==> config.mk <==
export PLATFORM = ihp-sg13g2
export DESIGN_NAME = reg_writeback_ctrl_flat
export DESIGN_NICKNAME = d
export VERILOG_FILES = /design/src/rtl/reg_writeback_ctrl_pkg.sv /design/src/rtl/reg_writeback_ctrl_if.sv /design/src/rtl/reg_writeback_ctrl_fifo.sv /design/src/rtl/reg_writeback_ctrl.sv /design/src/flat_wrapper.sv
export SDC_FILE = /design/constraint.sdc
export NUM_CORES = 1
export LEC_CHECK = 0
export BUFFER_PORTS_ARGS = -buffer_cell sg13g2_buf_2
export CORE_ASPECT_RATIO = 2
export CORE_MARGIN = 20
export CORE_UTILIZATION = 46
export DETAILED_ROUTE_END_ITERATION = 6
export HOLD_SLACK_MARGIN = 0.1
export PLACE_DENSITY_LB_ADDON = 0.3
export REMOVE_ABC_BUFFERS = 1
export SETUP_SLACK_MARGIN = 0.15
export SKIP_CTS_REPAIR_TIMING = 1
export SYNTH_ARGS = -nofsm -noshare
export SYNTH_HDL_FRONTEND = slang
export SYNTH_SLANG_ARGS = --single-unit
==> constraint.sdc <==
create_clock -name clk -period 1.5 [get_ports clk]
set_input_delay 0.3 -clock clk [delete_from_list [all_inputs] [get_ports clk]]
set_output_delay 0.3 -clock clk [all_outputs]
set_load 0.1 [all_outputs]
==> src/rtl/reg_writeback_ctrl_pkg.sv <==
// ---------------------------------------------------------------------------
// reg_writeback_ctrl_pkg
// Shared constants and types for the register-file write-back controller.
//   REG_ADDR_W : register index width (32 architectural registers)
//   XLEN       : register data width
//   REG_ZERO   : index of the hard-wired zero register (never written)
//   wb_entry_t : one pending write {valid, rd, data}
// ---------------------------------------------------------------------------
package reg_writeback_ctrl_pkg;

  localparam int REG_ADDR_W = 5;
  localparam int XLEN       = 32;

  localparam logic [REG_ADDR_W-1:0] REG_ZERO = '0;

  typedef struct packed {
    logic                  valid;
    logic [REG_ADDR_W-1:0] rd;
    logic [XLEN-1:0]       data;
  } wb_entry_t;

endpackage

==> src/rtl/reg_writeback_ctrl_if.sv <==
// ---------------------------------------------------------------------------
// reg_writeback_ctrl_if
// Bundles every non-clock/reset signal of the write-back controller.
//   ALU path      : alu_valid, alu_rd, alu_data (no backpressure)
//   mul/div path  : md_valid, md_ready, md_rd, md_data (valid/ready)
//   register file : wb_data, wb_addr, wb_en (registered write port)
//   hazard query  : pend_query -> pend_hit, plus pend_count
// Modports:
//   master : the pipeline / register-file side (drives results and queries)
//   slave  : the controller itself
// ---------------------------------------------------------------------------
interface reg_writeback_ctrl_if import reg_writeback_ctrl_pkg::*; #(
  parameter int DATA_WIDTH = XLEN,
  parameter int ADDR_WIDTH = REG_ADDR_W,
  parameter int DEPTH      = 2
) ();

  localparam int CNT_W = $clog2(DEPTH) + 1;

  logic                  alu_valid;
  logic [ADDR_WIDTH-1:0] alu_rd;
  logic [DATA_WIDTH-1:0] alu_data;

  logic                  md_valid;
  logic                  md_ready;
  logic [ADDR_WIDTH-1:0] md_rd;
  logic [DATA_WIDTH-1:0] md_data;

  logic [DATA_WIDTH-1:0] wb_data;
  logic [ADDR_WIDTH-1:0] wb_addr;
  logic                  wb_en;

  logic [ADDR_WIDTH-1:0] pend_query;
  logic                  pend_hit;
  logic [CNT_W-1:0]      pend_count;

  modport master (
    output alu_valid, alu_rd, alu_data,
    output md_valid, md_rd, md_data,
    output pend_query,
    input  md_ready,
    input  wb_data, wb_addr, wb_en,
    input  pend_hit, pend_count
  );

  modport slave (
    input  alu_valid, alu_rd, alu_data,
    input  md_valid, md_rd, md_data,
    input  pend_query,
    output md_ready,
    output wb_data, wb_addr, wb_en,
    output pend_hit, pend_count
  );

endinterface

==> src/rtl/reg_writeback_ctrl_fifo.sv <==
// ---------------------------------------------------------------------------
// wb_result_fifo
// Small FIFO of pending mul/div write-backs with per-entry invalidation.
//   clk, rst            : clock, asynchronous active-high reset
//   push, push_rd/data  : enqueue one result at the tail
//   pop                 : consume the oldest live entry (head_*)
//   squash_en/rd        : invalidate every live entry targeting squash_rd
//   query_rd/query_hit  : hazard lookup of a destination register
//   full                : all slots occupied (live or squashed)
//   head_valid/rd/data  : oldest live entry
//   live_count          : number of live entries
// Squashed entries keep their slot until the read pointer sweeps past them;
// the sweep happens in the same edge, so they never cost a drain cycle.
// ---------------------------------------------------------------------------
module wb_result_fifo import reg_writeback_ctrl_pkg::*; #(
  parameter int DATA_WIDTH = XLEN,
  parameter int ADDR_WIDTH = REG_ADDR_W,
  parameter int DEPTH      = 2,
  localparam int PTR_W     = $clog2(DEPTH),
  localparam int CNT_W     = PTR_W + 1
) (
  input  logic                  clk,
  input  logic                  rst,
  input  logic                  push,
  input  logic [ADDR_WIDTH-1:0] push_rd,
  input  logic [DATA_WIDTH-1:0] push_data,
  input  logic                  pop,
  input  logic                  squash_en,
  input  logic [ADDR_WIDTH-1:0] squash_rd,
  input  logic [ADDR_WIDTH-1:0] query_rd,
  output logic                  full,
  output logic                  head_valid,
  output logic [ADDR_WIDTH-1:0] head_rd,
  output logic [DATA_WIDTH-1:0] head_data,
  output logic [CNT_W-1:0]      live_count,
  output logic                  query_hit
);

  // Pointers carry one extra wrap bit so full and empty are distinguishable.
  logic [PTR_W:0]        wr_ptr_reg, wr_ptr_next;
  logic [PTR_W:0]        rd_ptr_reg, rd_ptr_next;
  logic [PTR_W:0]        occupancy;
  logic [DEPTH-1:0]      valid_reg, valid_next;
  logic [ADDR_WIDTH-1:0] rd_mem   [DEPTH];
  logic [DATA_WIDTH-1:0] data_mem [DEPTH];

  logic [DEPTH-1:0]      squash_hit;
  logic [DEPTH-1:0]      valid_eff;
  logic [DEPTH-1:0]      hit_vec;

  logic                  head_found;
  logic [PTR_W-1:0]      head_idx;
  logic [PTR_W:0]        head_off;
  logic                  pop_fire;
  logic                  push_keep;
  logic [PTR_W-1:0]      wr_idx;

  assign occupancy = wr_ptr_reg - rd_ptr_reg;
  assign full      = (occupancy == CNT_W'(DEPTH));
  assign wr_idx    = wr_ptr_reg[PTR_W-1:0];

  // A result arriving in the same cycle as an ALU write to the same rd is
  // older than that ALU write, so it is dropped rather than enqueued.
  assign push_keep = push && !(squash_en && (push_rd == squash_rd));

  generate
    for (genvar gi = 0; gi < DEPTH; gi++) begin : g_slot
      assign squash_hit[gi] = squash_en && valid_reg[gi] && (rd_mem[gi] == squash_rd);
      assign valid_eff[gi]  = valid_reg[gi] && !squash_hit[gi];
      // The entry leaving this cycle no longer blocks readers.
      assign hit_vec[gi]    = valid_eff[gi] && (rd_mem[gi] == query_rd) &&
                              !(pop_fire && (head_idx == PTR_W'(gi)));
    end
  endgenerate

  assign query_hit = |hit_vec;

  // Oldest live entry, scanning forward from the read pointer.  Valid bits
  // only ever exist inside the occupied window, so no occupancy test is needed.
  always_comb begin
    logic [PTR_W-1:0] idx;
    idx        = '0;
    head_found = 1'b0;
    head_idx   = rd_ptr_reg[PTR_W-1:0];
    head_off   = '0;
    for (int k = 0; k < DEPTH; k++) begin
      idx = rd_ptr_reg[PTR_W-1:0] + PTR_W'(k);
      if (!head_found && valid_eff[idx]) begin
        head_found = 1'b1;
        head_idx   = idx;
        head_off   = CNT_W'(k);
      end
    end
  end

  assign head_valid = head_found;
  assign head_rd    = rd_mem[head_idx];
  assign head_data  = data_mem[head_idx];
  assign pop_fire   = pop && head_found;

  // Skip leading dead slots; with no live entry, release the whole window.
  always_comb begin
    if (head_found) begin
      rd_ptr_next = rd_ptr_reg + head_off + CNT_W'(pop_fire);
    end else begin
      rd_ptr_next = wr_ptr_reg;
    end
    wr_ptr_next = wr_ptr_reg + CNT_W'(push_keep);
  end

  always_comb begin
    valid_next = valid_eff;
    if (pop_fire) begin
      valid_next[head_idx] = 1'b0;
    end
    if (push_keep) begin
      valid_next[wr_idx] = 1'b1;
    end
  end

  always_comb begin
    live_count = '0;
    for (int k = 0; k < DEPTH; k++) begin
      live_count = live_count + CNT_W'(valid_reg[k]);
    end
  end

  always_ff @(posedge clk or posedge rst) begin
    if (rst) begin
      wr_ptr_reg <= '0;
      rd_ptr_reg <= '0;
      valid_reg  <= '0;
    end else begin
      wr_ptr_reg <= wr_ptr_next;
      rd_ptr_reg <= rd_ptr_next;
      valid_reg  <= valid_next;
    end
  end

  // Payload storage needs no reset: it is only observed behind a valid bit.
  always_ff @(posedge clk) begin
    if (push_keep) begin
      rd_mem[wr_idx]   <= push_rd;
      data_mem[wr_idx] <= push_data;
    end
  end

endmodule

==> src/rtl/reg_writeback_ctrl.sv <==
// ---------------------------------------------------------------------------
// reg_writeback_ctrl
// Write-side controller for the 32x32 register file.  Merges the non-stalling
// ALU/load result and the buffered mul/div result into one registered write
// per cycle, ALU first, and reports pending mul/div destinations.
//   clk  : clock, rising edge
//   rst  : asynchronous active-high reset; discards all queued results
//   bus  : reg_writeback_ctrl_if.slave (ALU, mul/div, write port, hazard query)
// Build option:
//   WB_BYPASS_EN : when defined, a mul/div result accepted while the FIFO has
//                  no live entry and no ALU result is present is written
//                  directly (1-cycle latency) instead of being enqueued.
// ---------------------------------------------------------------------------
module reg_writeback_ctrl import reg_writeback_ctrl_pkg::*; #(
  parameter int DATA_WIDTH = XLEN,
  parameter int ADDR_WIDTH = REG_ADDR_W,
  parameter int DEPTH      = 2
) (
  input  logic                 clk,
  input  logic                 rst,
  reg_writeback_ctrl_if.slave  bus
);

  localparam int CNT_W = $clog2(DEPTH) + 1;

  logic                  alu_write;
  logic                  md_accept;
  logic                  md_nonzero;
  logic                  bypass_take;
  logic                  fifo_push;
  logic                  fifo_pop;
  logic                  fifo_full;
  logic                  head_valid;
  logic [ADDR_WIDTH-1:0] head_rd;
  logic [DATA_WIDTH-1:0] head_data;
  logic [CNT_W-1:0]      live_count;
  logic                  pend_hit;

  logic                  wb_en_reg,   wb_en_next;
  logic [ADDR_WIDTH-1:0] wb_addr_reg, wb_addr_next;
  logic [DATA_WIDTH-1:0] wb_data_reg, wb_data_next;

  assign alu_write  = bus.alu_valid && (bus.alu_rd != ADDR_WIDTH'(REG_ZERO));
  // Ready comes from the registered full flag only, so a drain in this cycle
  // cannot open a combinational path from the pop back to the producer.
  assign md_accept  = bus.md_valid && !fifo_full;
  assign md_nonzero = (bus.md_rd != ADDR_WIDTH'(REG_ZERO));

`ifdef WB_BYPASS_EN
  assign bypass_take = md_accept && md_nonzero && !bus.alu_valid && (live_count == '0);
`else
  assign bypass_take = 1'b0;
`endif

  // x0 results complete the handshake but are dropped here.
  assign fifo_push = md_accept && md_nonzero && !bypass_take;
  assign fifo_pop  = head_valid && !alu_write;

  wb_result_fifo #(
    .DATA_WIDTH (DATA_WIDTH),
    .ADDR_WIDTH (ADDR_WIDTH),
    .DEPTH      (DEPTH)
  ) u_fifo (
    .clk        (clk),
    .rst        (rst),
    .push       (fifo_push),
    .push_rd    (bus.md_rd),
    .push_data  (bus.md_data),
    .pop        (fifo_pop),
    .squash_en  (alu_write),
    .squash_rd  (bus.alu_rd),
    .query_rd   (bus.pend_query),
    .full       (fifo_full),
    .head_valid (head_valid),
    .head_rd    (head_rd),
    .head_data  (head_data),
    .live_count (live_count),
    .query_hit  (pend_hit)
  );

  // Write selection: ALU, then oldest live queued result, then bypass.
  // When nothing is written, address and data keep their last values.
  always_comb begin
    wb_en_next   = 1'b0;
    wb_addr_next = wb_addr_reg;
    wb_data_next = wb_data_reg;
    if (alu_write) begin
      wb_en_next   = 1'b1;
      wb_addr_next = bus.alu_rd;
      wb_data_next = bus.alu_data;
    end else if (head_valid) begin
      wb_en_next   = 1'b1;
      wb_addr_next = head_rd;
      wb_data_next = head_data;
    end else if (bypass_take) begin
      wb_en_next   = 1'b1;
      wb_addr_next = bus.md_rd;
      wb_data_next = bus.md_data;
    end
  end

  always_ff @(posedge clk or posedge rst) begin
    if (rst) begin
      wb_en_reg   <= 1'b0;
      wb_addr_reg <= '0;
      wb_data_reg <= '0;
    end else begin
      wb_en_reg   <= wb_en_next;
      wb_addr_reg <= wb_addr_next;
      wb_data_reg <= wb_data_next;
    end
  end

  assign bus.md_ready   = !fifo_full;
  assign bus.wb_en      = wb_en_reg;
  assign bus.wb_addr    = wb_addr_reg;
  assign bus.wb_data    = wb_data_reg;
  assign bus.pend_hit   = pend_hit;
  assign bus.pend_count = live_count;

endmodule

==> src/flat_wrapper.sv <==
// flat-port wrapper written by rule: the top's interface ports become plain ports
module reg_writeback_ctrl_flat import reg_writeback_ctrl_pkg::*;
#(
  parameter int DATA_WIDTH = XLEN,
  parameter int ADDR_WIDTH = REG_ADDR_W,
  parameter int DEPTH      = 2
)
  (clk, rst, bus_alu_valid, bus_alu_rd, bus_alu_data, bus_md_valid, bus_md_rd, bus_md_data, bus_pend_query, bus_md_ready, bus_wb_data, bus_wb_addr, bus_wb_en, bus_pend_hit, bus_pend_count);
  reg_writeback_ctrl_if #(.DATA_WIDTH(DATA_WIDTH), .ADDR_WIDTH(ADDR_WIDTH), .DEPTH(DEPTH)) bus_i ();
  input  logic clk;
  input  logic rst;
  input wire logic [$bits(bus_i.alu_valid)-1:0] bus_alu_valid;
  input wire logic [$bits(bus_i.alu_rd)-1:0] bus_alu_rd;
  input wire logic [$bits(bus_i.alu_data)-1:0] bus_alu_data;
  input wire logic [$bits(bus_i.md_valid)-1:0] bus_md_valid;
  input wire logic [$bits(bus_i.md_rd)-1:0] bus_md_rd;
  input wire logic [$bits(bus_i.md_data)-1:0] bus_md_data;
  input wire logic [$bits(bus_i.pend_query)-1:0] bus_pend_query;
  output wire logic [$bits(bus_i.md_ready)-1:0] bus_md_ready;
  output wire logic [$bits(bus_i.wb_data)-1:0] bus_wb_data;
  output wire logic [$bits(bus_i.wb_addr)-1:0] bus_wb_addr;
  output wire logic [$bits(bus_i.wb_en)-1:0] bus_wb_en;
  output wire logic [$bits(bus_i.pend_hit)-1:0] bus_pend_hit;
  output wire logic [$bits(bus_i.pend_count)-1:0] bus_pend_count;
  assign bus_i.alu_valid = bus_alu_valid;
  assign bus_i.alu_rd = bus_alu_rd;
  assign bus_i.alu_data = bus_alu_data;
  assign bus_i.md_valid = bus_md_valid;
  assign bus_i.md_rd = bus_md_rd;
  assign bus_i.md_data = bus_md_data;
  assign bus_i.pend_query = bus_pend_query;
  assign bus_md_ready = bus_i.md_ready;
  assign bus_wb_data = bus_i.wb_data;
  assign bus_wb_addr = bus_i.wb_addr;
  assign bus_wb_en = bus_i.wb_en;
  assign bus_pend_hit = bus_i.pend_hit;
  assign bus_pend_count = bus_i.pend_count;
  reg_writeback_ctrl #(.DATA_WIDTH(DATA_WIDTH), .ADDR_WIDTH(ADDR_WIDTH), .DEPTH(DEPTH)) u_core (.clk(clk), .rst(rst), .bus(bus_i));
endmodule
==> summary.md, run 1 <==
| Metric | Value |
|---|---|
| Number of flip-flops in the largest register | `64` |
| Switching part of the total | `33.4%` |
| GRT Resource Usage Total | `8.85%` |
| Crit end category | `primary output` |
| Origin of the critical flop-to-flop path | `u_core.u_fifo.rd_mem[0][0]` |
| Final WL | `27.8 mm` |
| Top cell by count, worst path | `buf_2` |
| Sequential share of power | `36.4%` |
| First-pass GRT wire length | `41.4 mm` |
| Clock skew | `0.0128 ns` |
| Initial DRC count | `298` |
| Synthesis-stage register bit count | `118` |
| Register-to-Register Setup Slack | `-0.03 ns` |
| Clock network power share | `22.4%` |
| Worst-margin pin slew | `0.270 ns` |
| CP Cell Sequence | `buf_2 > nand2_2 > a221oi_1 > a21oi_2 > buf_2 > buf_2 > nand3_1 > o21ai_1 > buf_2 > buf_16` |
| Most frequent cells in the layout | `151 x buf_2, 111 x dfrbpq_1, 93 x buf_1` |
| Fillers | `1240` |
| Fin crit share | `121%` |
| Place WS | `-0.207 ns` |
| DIE WIDTH | `154 um` |
| Internal cell power | `13.2 mW` |
| Pin count of the biggest net entering global routing | `17` |
| Failing checks | `fanout limit, setup timing` |
| Drt drc | `0` |
| Most common cell after layout, fill and taps aside | `buf_2` |
| Crit path max fanout | `4` |
| Max-fanout violation count | `1` |
| Std cell rows | `59` |
| H-tree Lvls | `5` |
| Synth Area per Inst | `17.7 um2` |
| Syn Inst Count | `674` |
| Worst min path class | `in -> reg` |
| DRT antenna net count | `0` |
| Status | `finished with violations` |
| Arr. time, crit path | `1.52 ns` |
| End point of the critical path | `bus_pend_hit` |
| Clock latency on the worst-skew pair | `0.37 ns` |
| Die ar. | `41200 um2` |
| Initial antenna violation count | `0` |
| WP buf/inv | `5` |
| Finished layout cell area | `16800 um2` |
| Via count | `6126` |
| Vias per std cell | `5.87` |
| Wire length on Metal3 | `11.3 mm` |
| Worst setup startpoint | `u_core.u_fifo.rd_mem[1][4]` |
| Root Driver | `buf_8` |
| Area growth, synth to finish | `40.6%` |
| Nets | `1118` |
| Crit path max-delay family | `buffers and inverters` |
| DP Wirelength | `20.7 mm` |
| N_taps | `0` |
| Net switching power | `6.62 mW` |
| CTS Buffer Depth | `3` |
| Final setup vio count | `6` |
| Slowest-stage cell, CP | `dfrbpq_2` |
| Synth warnings | `1` |
| Number of global-route vias before repair | `6073` |
| DP Cell Count | `958` |
| # port buffers | `124` |
| Metal4 Routed Length | `1.23 mm` |
| WS Path Type | `reg -> out` |
| Post-route setup slack | `-0.321 ns` |
| Min Tclk post-route | `1.82 ns` |
| Placer Congestion | `0.533` |
| WL Metal2 | `15.3 mm` |
| CTS clk-pin slew, worst paths | `0.02 ns` |
| CTS Sinks | `118` |
| Worst path required time | `1.20 ns` |
| Initial core utilization | `47.1%` |
| Primary FF master, synth | `dfrbpq_1` |
| Total power after layout | `19.8 mW` |
| Max capacitance violation total | `0` |
| Share of layout cells above drive strength 1 | `26.8%` |
| Layout Utilization | `66.2%` |
| Core area | `25400 um2` |
| F_max | `0.549 GHz` |
| Max-slew violations | `0` |
| Multi-input gate area | `5410 um2` |
| PD cells | `1180 nW/um2` |
| Average wire per standard cell | `26.6 um` |
| Ports | `125` |
| Fin cells | `1043` |
| Cell area after synthesis | `11900 um2` |
| Final hold vios | `0` |
| Router iterations before antenna repair | `5` |
| Register area share after synthesis | `48.4%` |
| Element type at the critical path start | `register` |
| RSZ-0062 raised after global routing | `true` |
| Peak supply drop | `11900 uV` |
| CTS tree | `done` |
| Slew margin rel. | `89.2%` |
| Critical path's largest stage delay | `0.21 ns` |
| Number of stages on the worst setup path | `10` |
| FF-to-FF End | `u_core.u_fifo.rd_ptr_reg[0]` |
| Number of CTS-inserted buffers | `49` |
| Yosys cell types | `30` |
| Reg2reg path depth | `11` |
| Antenna diodes | `0` |
| Sequential Area | `5790 um2` |
| Pleak | `677 nW` |
| DP Area | `14600 um2` |
| Die Y | `268 um` |
| Gr ovfl total | `0` |
| Logic pwr share | `41.2%` |
kinds of logic (layout without fill, tap and decap cells):
| kind of cell | count (synthesis) | after routing | share of synthesized area (%) |
|---|---|---|---|
| buffers and inverters | 85 | 381 | 7.31 |
| and+or+nand+nor | 191 | 191 | 14.5 |
| xor gates and xnor gates | 27 | 27 | 3.28 |
| DFF | 118 | 118 | 48.4 |
| AOI/OAI and AO/OA | 177 | 177 | 15.1 |
| other | 1 | 74 | 0.0608 |
| muxes | 75 | 75 | 11.4 |
power by group through the flow:
stage	Combinational (mW)	Sequential (mW)	Clock [mW]
2_1_floorplan	3.35	8.74	0
3_3_place_gp	7.46	7.18	0
3_5_place_dp	7.55	7.22	0
4_1_cts	7.62	7.21	4.47
5_1_grt	8.69	7.36	4.62
6_report	8.16	7.21	4.44
worst reg2reg max path: stages (launching register included):
cell and delay (ns):
dfrbpq_1 0.21, or2_1 0.12, a221oi_1 0.24, buf_1 0.13
buf_1 0.06, a21o_1 0.13, buf_2 0.11, buf_8 0.09
buf_1 0.08, a21oi_2 0.06, nor3_2 0.10, a21o_1 0.10
metrics by stage:
step | TNS (ns) | hold slack [ns]
after CTS | -0.378 | 0.102
final | -0.414 | 0.124
after global placement | -16.01 | 0.292
after floorplan | -154.53 | 0.277
after global routing | -0.917 | 0.101
after detailed placement | -19.60 | 0.294
synthesized netlist by cell type, types with 3 or more instances:
cell type / n / area, um2
a22oi_1: 8 / 86.8
a21o_1: 22 / 279
a21oi_1: 88 / 798
buf_4: 7 / 102
buf_8: 4 / 94.3
a221oi_1: 19 / 276
nor2b_1: 15 / 136
nand2b_1: 17 / 154
dfrbpq_1: 118 / 5780
xor2_1: 18 / 261
buf_2: 16 / 145
nor4_1: 19 / 207
nand2_1: 12 / 87.1
nand3_1: 37 / 336
nor2_1: 41 / 298
buf_16: 4 / 181
nand4_1: 19 / 207
o21ai_1: 40 / 363
or2_1: 3 / 27.2
mux2_1: 75 / 1360
and2_1: 20 / 181
inv_1: 23 / 125
buf_1: 31 / 225
xnor2_1: 9 / 131
nor3_1: 4 / 36.3
how the worst min path moves through the flow:
stage                                            from                             to  slack [ns]  cells after the start
after floorplan           u_core.u_fifo.wr_ptr_reg[1]    u_core.u_fifo.wr_ptr_reg[1]        0.28                      1
after global placement          u_core.bus.wb_data[3]          u_core.bus.wb_data[3]        0.29                      2
after detailed placement       u_core.bus.wb_data[11]         u_core.bus.wb_data[11]        0.29                      2
after CTS                             bus_alu_data[2]          u_core.bus.wb_data[2]        0.10                      3
after global routing                  bus_md_data[16]  u_core.u_fifo.data_mem[1][16]        0.10                      2
final                                 bus_alu_data[2]          u_core.bus.wb_data[2]        0.12                      3
final cells by class:
class | count | share of cell area [%]
Tie cell | 74 | 3.20
Multi-Input combinational cell | 470 | 32.2
Clock buffer | 49 | 8.96
Inverter | 23 | 0.745
Timing Repair Buffer | 299 | 20.1
Sequential cell | 118 | 34.5
Clock inverter | 10 | 0.324
metal layers:
layer / vias to the layer above / part of all wire (%) / global-route usage (%)
Metal2: 2769 / 55 / 23.6
Metal4: 0 / 4.4 / 0.383
Metal1: 3156 / - / -
Metal3: 201 / 41 / 12.7
Metal5: - / 0 / 0
(Power assumes the default switching activity.)
==> run 2: changes to the inputs <==
Clock period 1.5 ns to 1.6 ns, I/O delays scaled along.
==> run 2 against run 1 <==
  * First-iteration DRC count up 6.7%
  * The run still ends with fanout limit, setup timing unresolved
  * Largest power group unchanged
  * Cell area down 2.4%
  * Clock skew down 0.0055 ns
  * Sequential cell count unchanged
  * Critical endpoint unchanged
  * Critical path depth unchanged
  * Global-route usage down 0.10 points
  * Sequential power down 6.2%
  * Clock-buffer cell count unchanged
  * Utilization down 1.6 points
  * Combinational power down 8.5%
  * Clock power down 6.1%
==> summary.md, run 2 (synthesis gave the netlist of run 1 again) <==
| Metric | Value |
|---|---|
| Status | `finished with violations` |
| Failing checks | `fanout limit, setup timing` |
| Min Tclk post-route | `1.78 ns` |
| Share of layout cells above drive strength 1 | `26.3% (-0.50 points)` |
| Max-fanout violation count | `1 (unchanged)` |
| Placer Congestion | `0.534 (+0.34%)` |
| Worst-margin pin slew | `0.257 ns (-0.0131 ns)` |
| CTS clk-pin slew, worst paths | `0.02 ns (about the same)` |
| Number of flip-flops in the largest register | `64 (unchanged)` |
| Origin of the critical flop-to-flop path | `u_core.u_fifo.rd_mem[0][4]` |
| Slew margin rel. | `89.8% (+0.52 points)` |
| DP Wirelength | `20.3 mm (-2.0%)` |
| Post-route setup slack | `-0.183 ns (+0.138 ns)` |
| Hold path start | `bus_alu_data[2]` |
| Clock latency on the worst-skew pair | `0.37 ns (about the same)` |
| Ports | `125 (unchanged)` |
| RSZ-0062 raised after global routing | `true` |
| Peak supply drop | `12800 uV (+7.6%)` |
| Crit path max fanout | `3 (-1)` |
| Average wire per standard cell | `26.6 um (-0.14%)` |
| Router iterations before antenna repair | `4 (-1)` |
| DIE WIDTH | `154 um (unchanged)` |
| Vias per std cell | `5.90 (+0.46%)` |
| Via count | `5912 (-3.5%)` |
| Register-to-Register Setup Slack | `0.12 ns (+0.15 ns)` |
| Most frequent cells in the layout | `141 x buf_2, 109 x dfrbpq_1, 84 x a21oi_1` |
| Initial antenna violation count | `0 (unchanged)` |
| Nets | `1077 (-3.7%)` |
| Initial core utilization | `47.1% (unchanged)` |
| Crit end category | `primary output` |
| # port buffers | `124 (unchanged)` |
| Pin count of the biggest net entering global routing | `17 (unchanged)` |
| H-tree Lvls | `5 (unchanged)` |
| Reg2reg path depth | `12 (+1)` |
| Number of global-route vias before repair | `5957 (-1.9%)` |
| F_max | `0.561 GHz` |
| Hold EP | `u_core.bus.wb_data[2]` |
| Gr ovfl total | `0 (unchanged)` |
| Worst min path class | `in -> reg` |
| Arr. time, crit path | `1.46 ns (-0.06 ns)` |
| Final setup vio count | `1 (-5)` |
| CTS Buffer Depth | `3 (unchanged)` |
| Fin crit share | `111%` |
| Total power after layout | `18.4 mW (-7.1%)` |
| GRT Resource Usage Total | `8.75% (-0.10 points)` |
| Antenna diodes | `0 (unchanged)` |
| Number of CTS-inserted buffers | `49 (unchanged)` |
| Worst path required time | `1.28 ns (+0.08 ns)` |
| CTS Sinks | `118 (unchanged)` |
| First-pass GRT wire length | `40.7 mm (-1.5%)` |
| PD cells | `1120 nW/um2 (-4.9%)` |
| N_taps | `0 (unchanged)` |
| Core area | `25400 um2 (unchanged)` |
| DRT antenna net count | `0 (unchanged)` |
| Std cell rows | `59 (unchanged)` |
| Initial DRC count | `318 (+6.7%)` |
| Pleak | `695 nW (+2.8%)` |
| Clock skew | `0.00739 ns (-0.00545 ns)` |
| Die Y | `268 um (unchanged)` |
| CTS tree | `done` |
| Hold path depth | `3 (unchanged)` |
| FF-to-FF End | `u_core.bus.wb_data[26]` |
| Die ar. | `41200 um2 (unchanged)` |
| Area growth, synth to finish | `37.3%` |
| Drt drc | `0 (unchanged)` |
| Root Driver | `buf_8` |
| Max-slew violations | `0 (unchanged)` |
| Most common cell after layout, fill and taps aside | `buf_2` |
| Final WL | `26.6 mm (-4.1%)` |
| Element type at the critical path start | `register` |
| Final hold vios | `0 (unchanged)` |
| WS Path Type | `reg -> out` |
| Max capacitance violation total | `0 (unchanged)` |
| Place WS | `-0.133 ns (+0.0742 ns)` |
[run 2: worst max-delay path by stage]
stage,start,to,slack [ns],depth (start not counted)
6_report,u_core.u_fifo.rd_mem[0][4],bus_pend_hit,-0.18,10
2_1_floorplan,bus_alu_rd[0],u_core.u_fifo.data_mem[1][0],-1.41,6
5_1_grt,u_core.u_fifo.rd_mem[0][1],bus_pend_hit,-0.30,10
3_5_place_dp,bus_alu_rd[2],u_core.bus.wb_data[9],-0.13,10
3_3_place_gp,bus_alu_rd[2],u_core.bus.wb_data[17],-0.12,10
4_1_cts,u_core.u_fifo.rd_mem[0][1],bus_pend_hit,-0.32,9
[run 2: per-stage QoR]
step | utilization [%] | instances | instance area [um2] | hold slack (ns) | setup TNS [ns]
after global routing | 64.6 | 1002 | 16400 | 0.103 | -0.305
after global placement | 56.7 | 935 | 14400 | 0.293 | -5.83
final | 64.6 | 1002 | 16400 | 0.120 | -0.183
after detailed placement | 56.7 | 935 | 14400 | 0.293 | -5.91
after CTS | 62.8 | 994 | 15900 | 0.0996 | -0.322
after floorplan | - | 685 | 11700 | 0.277 | -145.03
[run 2: layer usage]
metal / vias up / GRT usage, % / wire, um
Metal2: 2673 / 23.5 / 14400
Metal5: - / 0 / 0
Metal4: 0 / 0.306 / 1180
Metal1: 3076 / - / -
Metal3: 163 / 12.5 / 11100
[run 2: worst max-delay path, cell delays in order, from the launching register on]
cell and delay, ns:
dfrbpq_2 0.19, buf_8 0.08, xor2_1 0.10, nor4_2 0.16
buf_2 0.12, a21oi_2 0.07, buf_1 0.09, nand3_1 0.05
o21ai_1 0.06, buf_4 0.10, buf_16 0.09
[run 2: report_power, final]
part,switching [mW],internal (mW)
clock,1.19,2.98
combinational,4.19,3.29
sequential,0.699,6.06
total,6.08,12.3
[run 2: final cells by class]
type	count	area, um2
clock buffers	49	1500
clock inverters	10	54.4
repair buffers	258	3020
tie cells	74	537
inverters	23	129
flip-flops and latches	118	5800
fillers	1274	8970
multi-input cells	470	5360
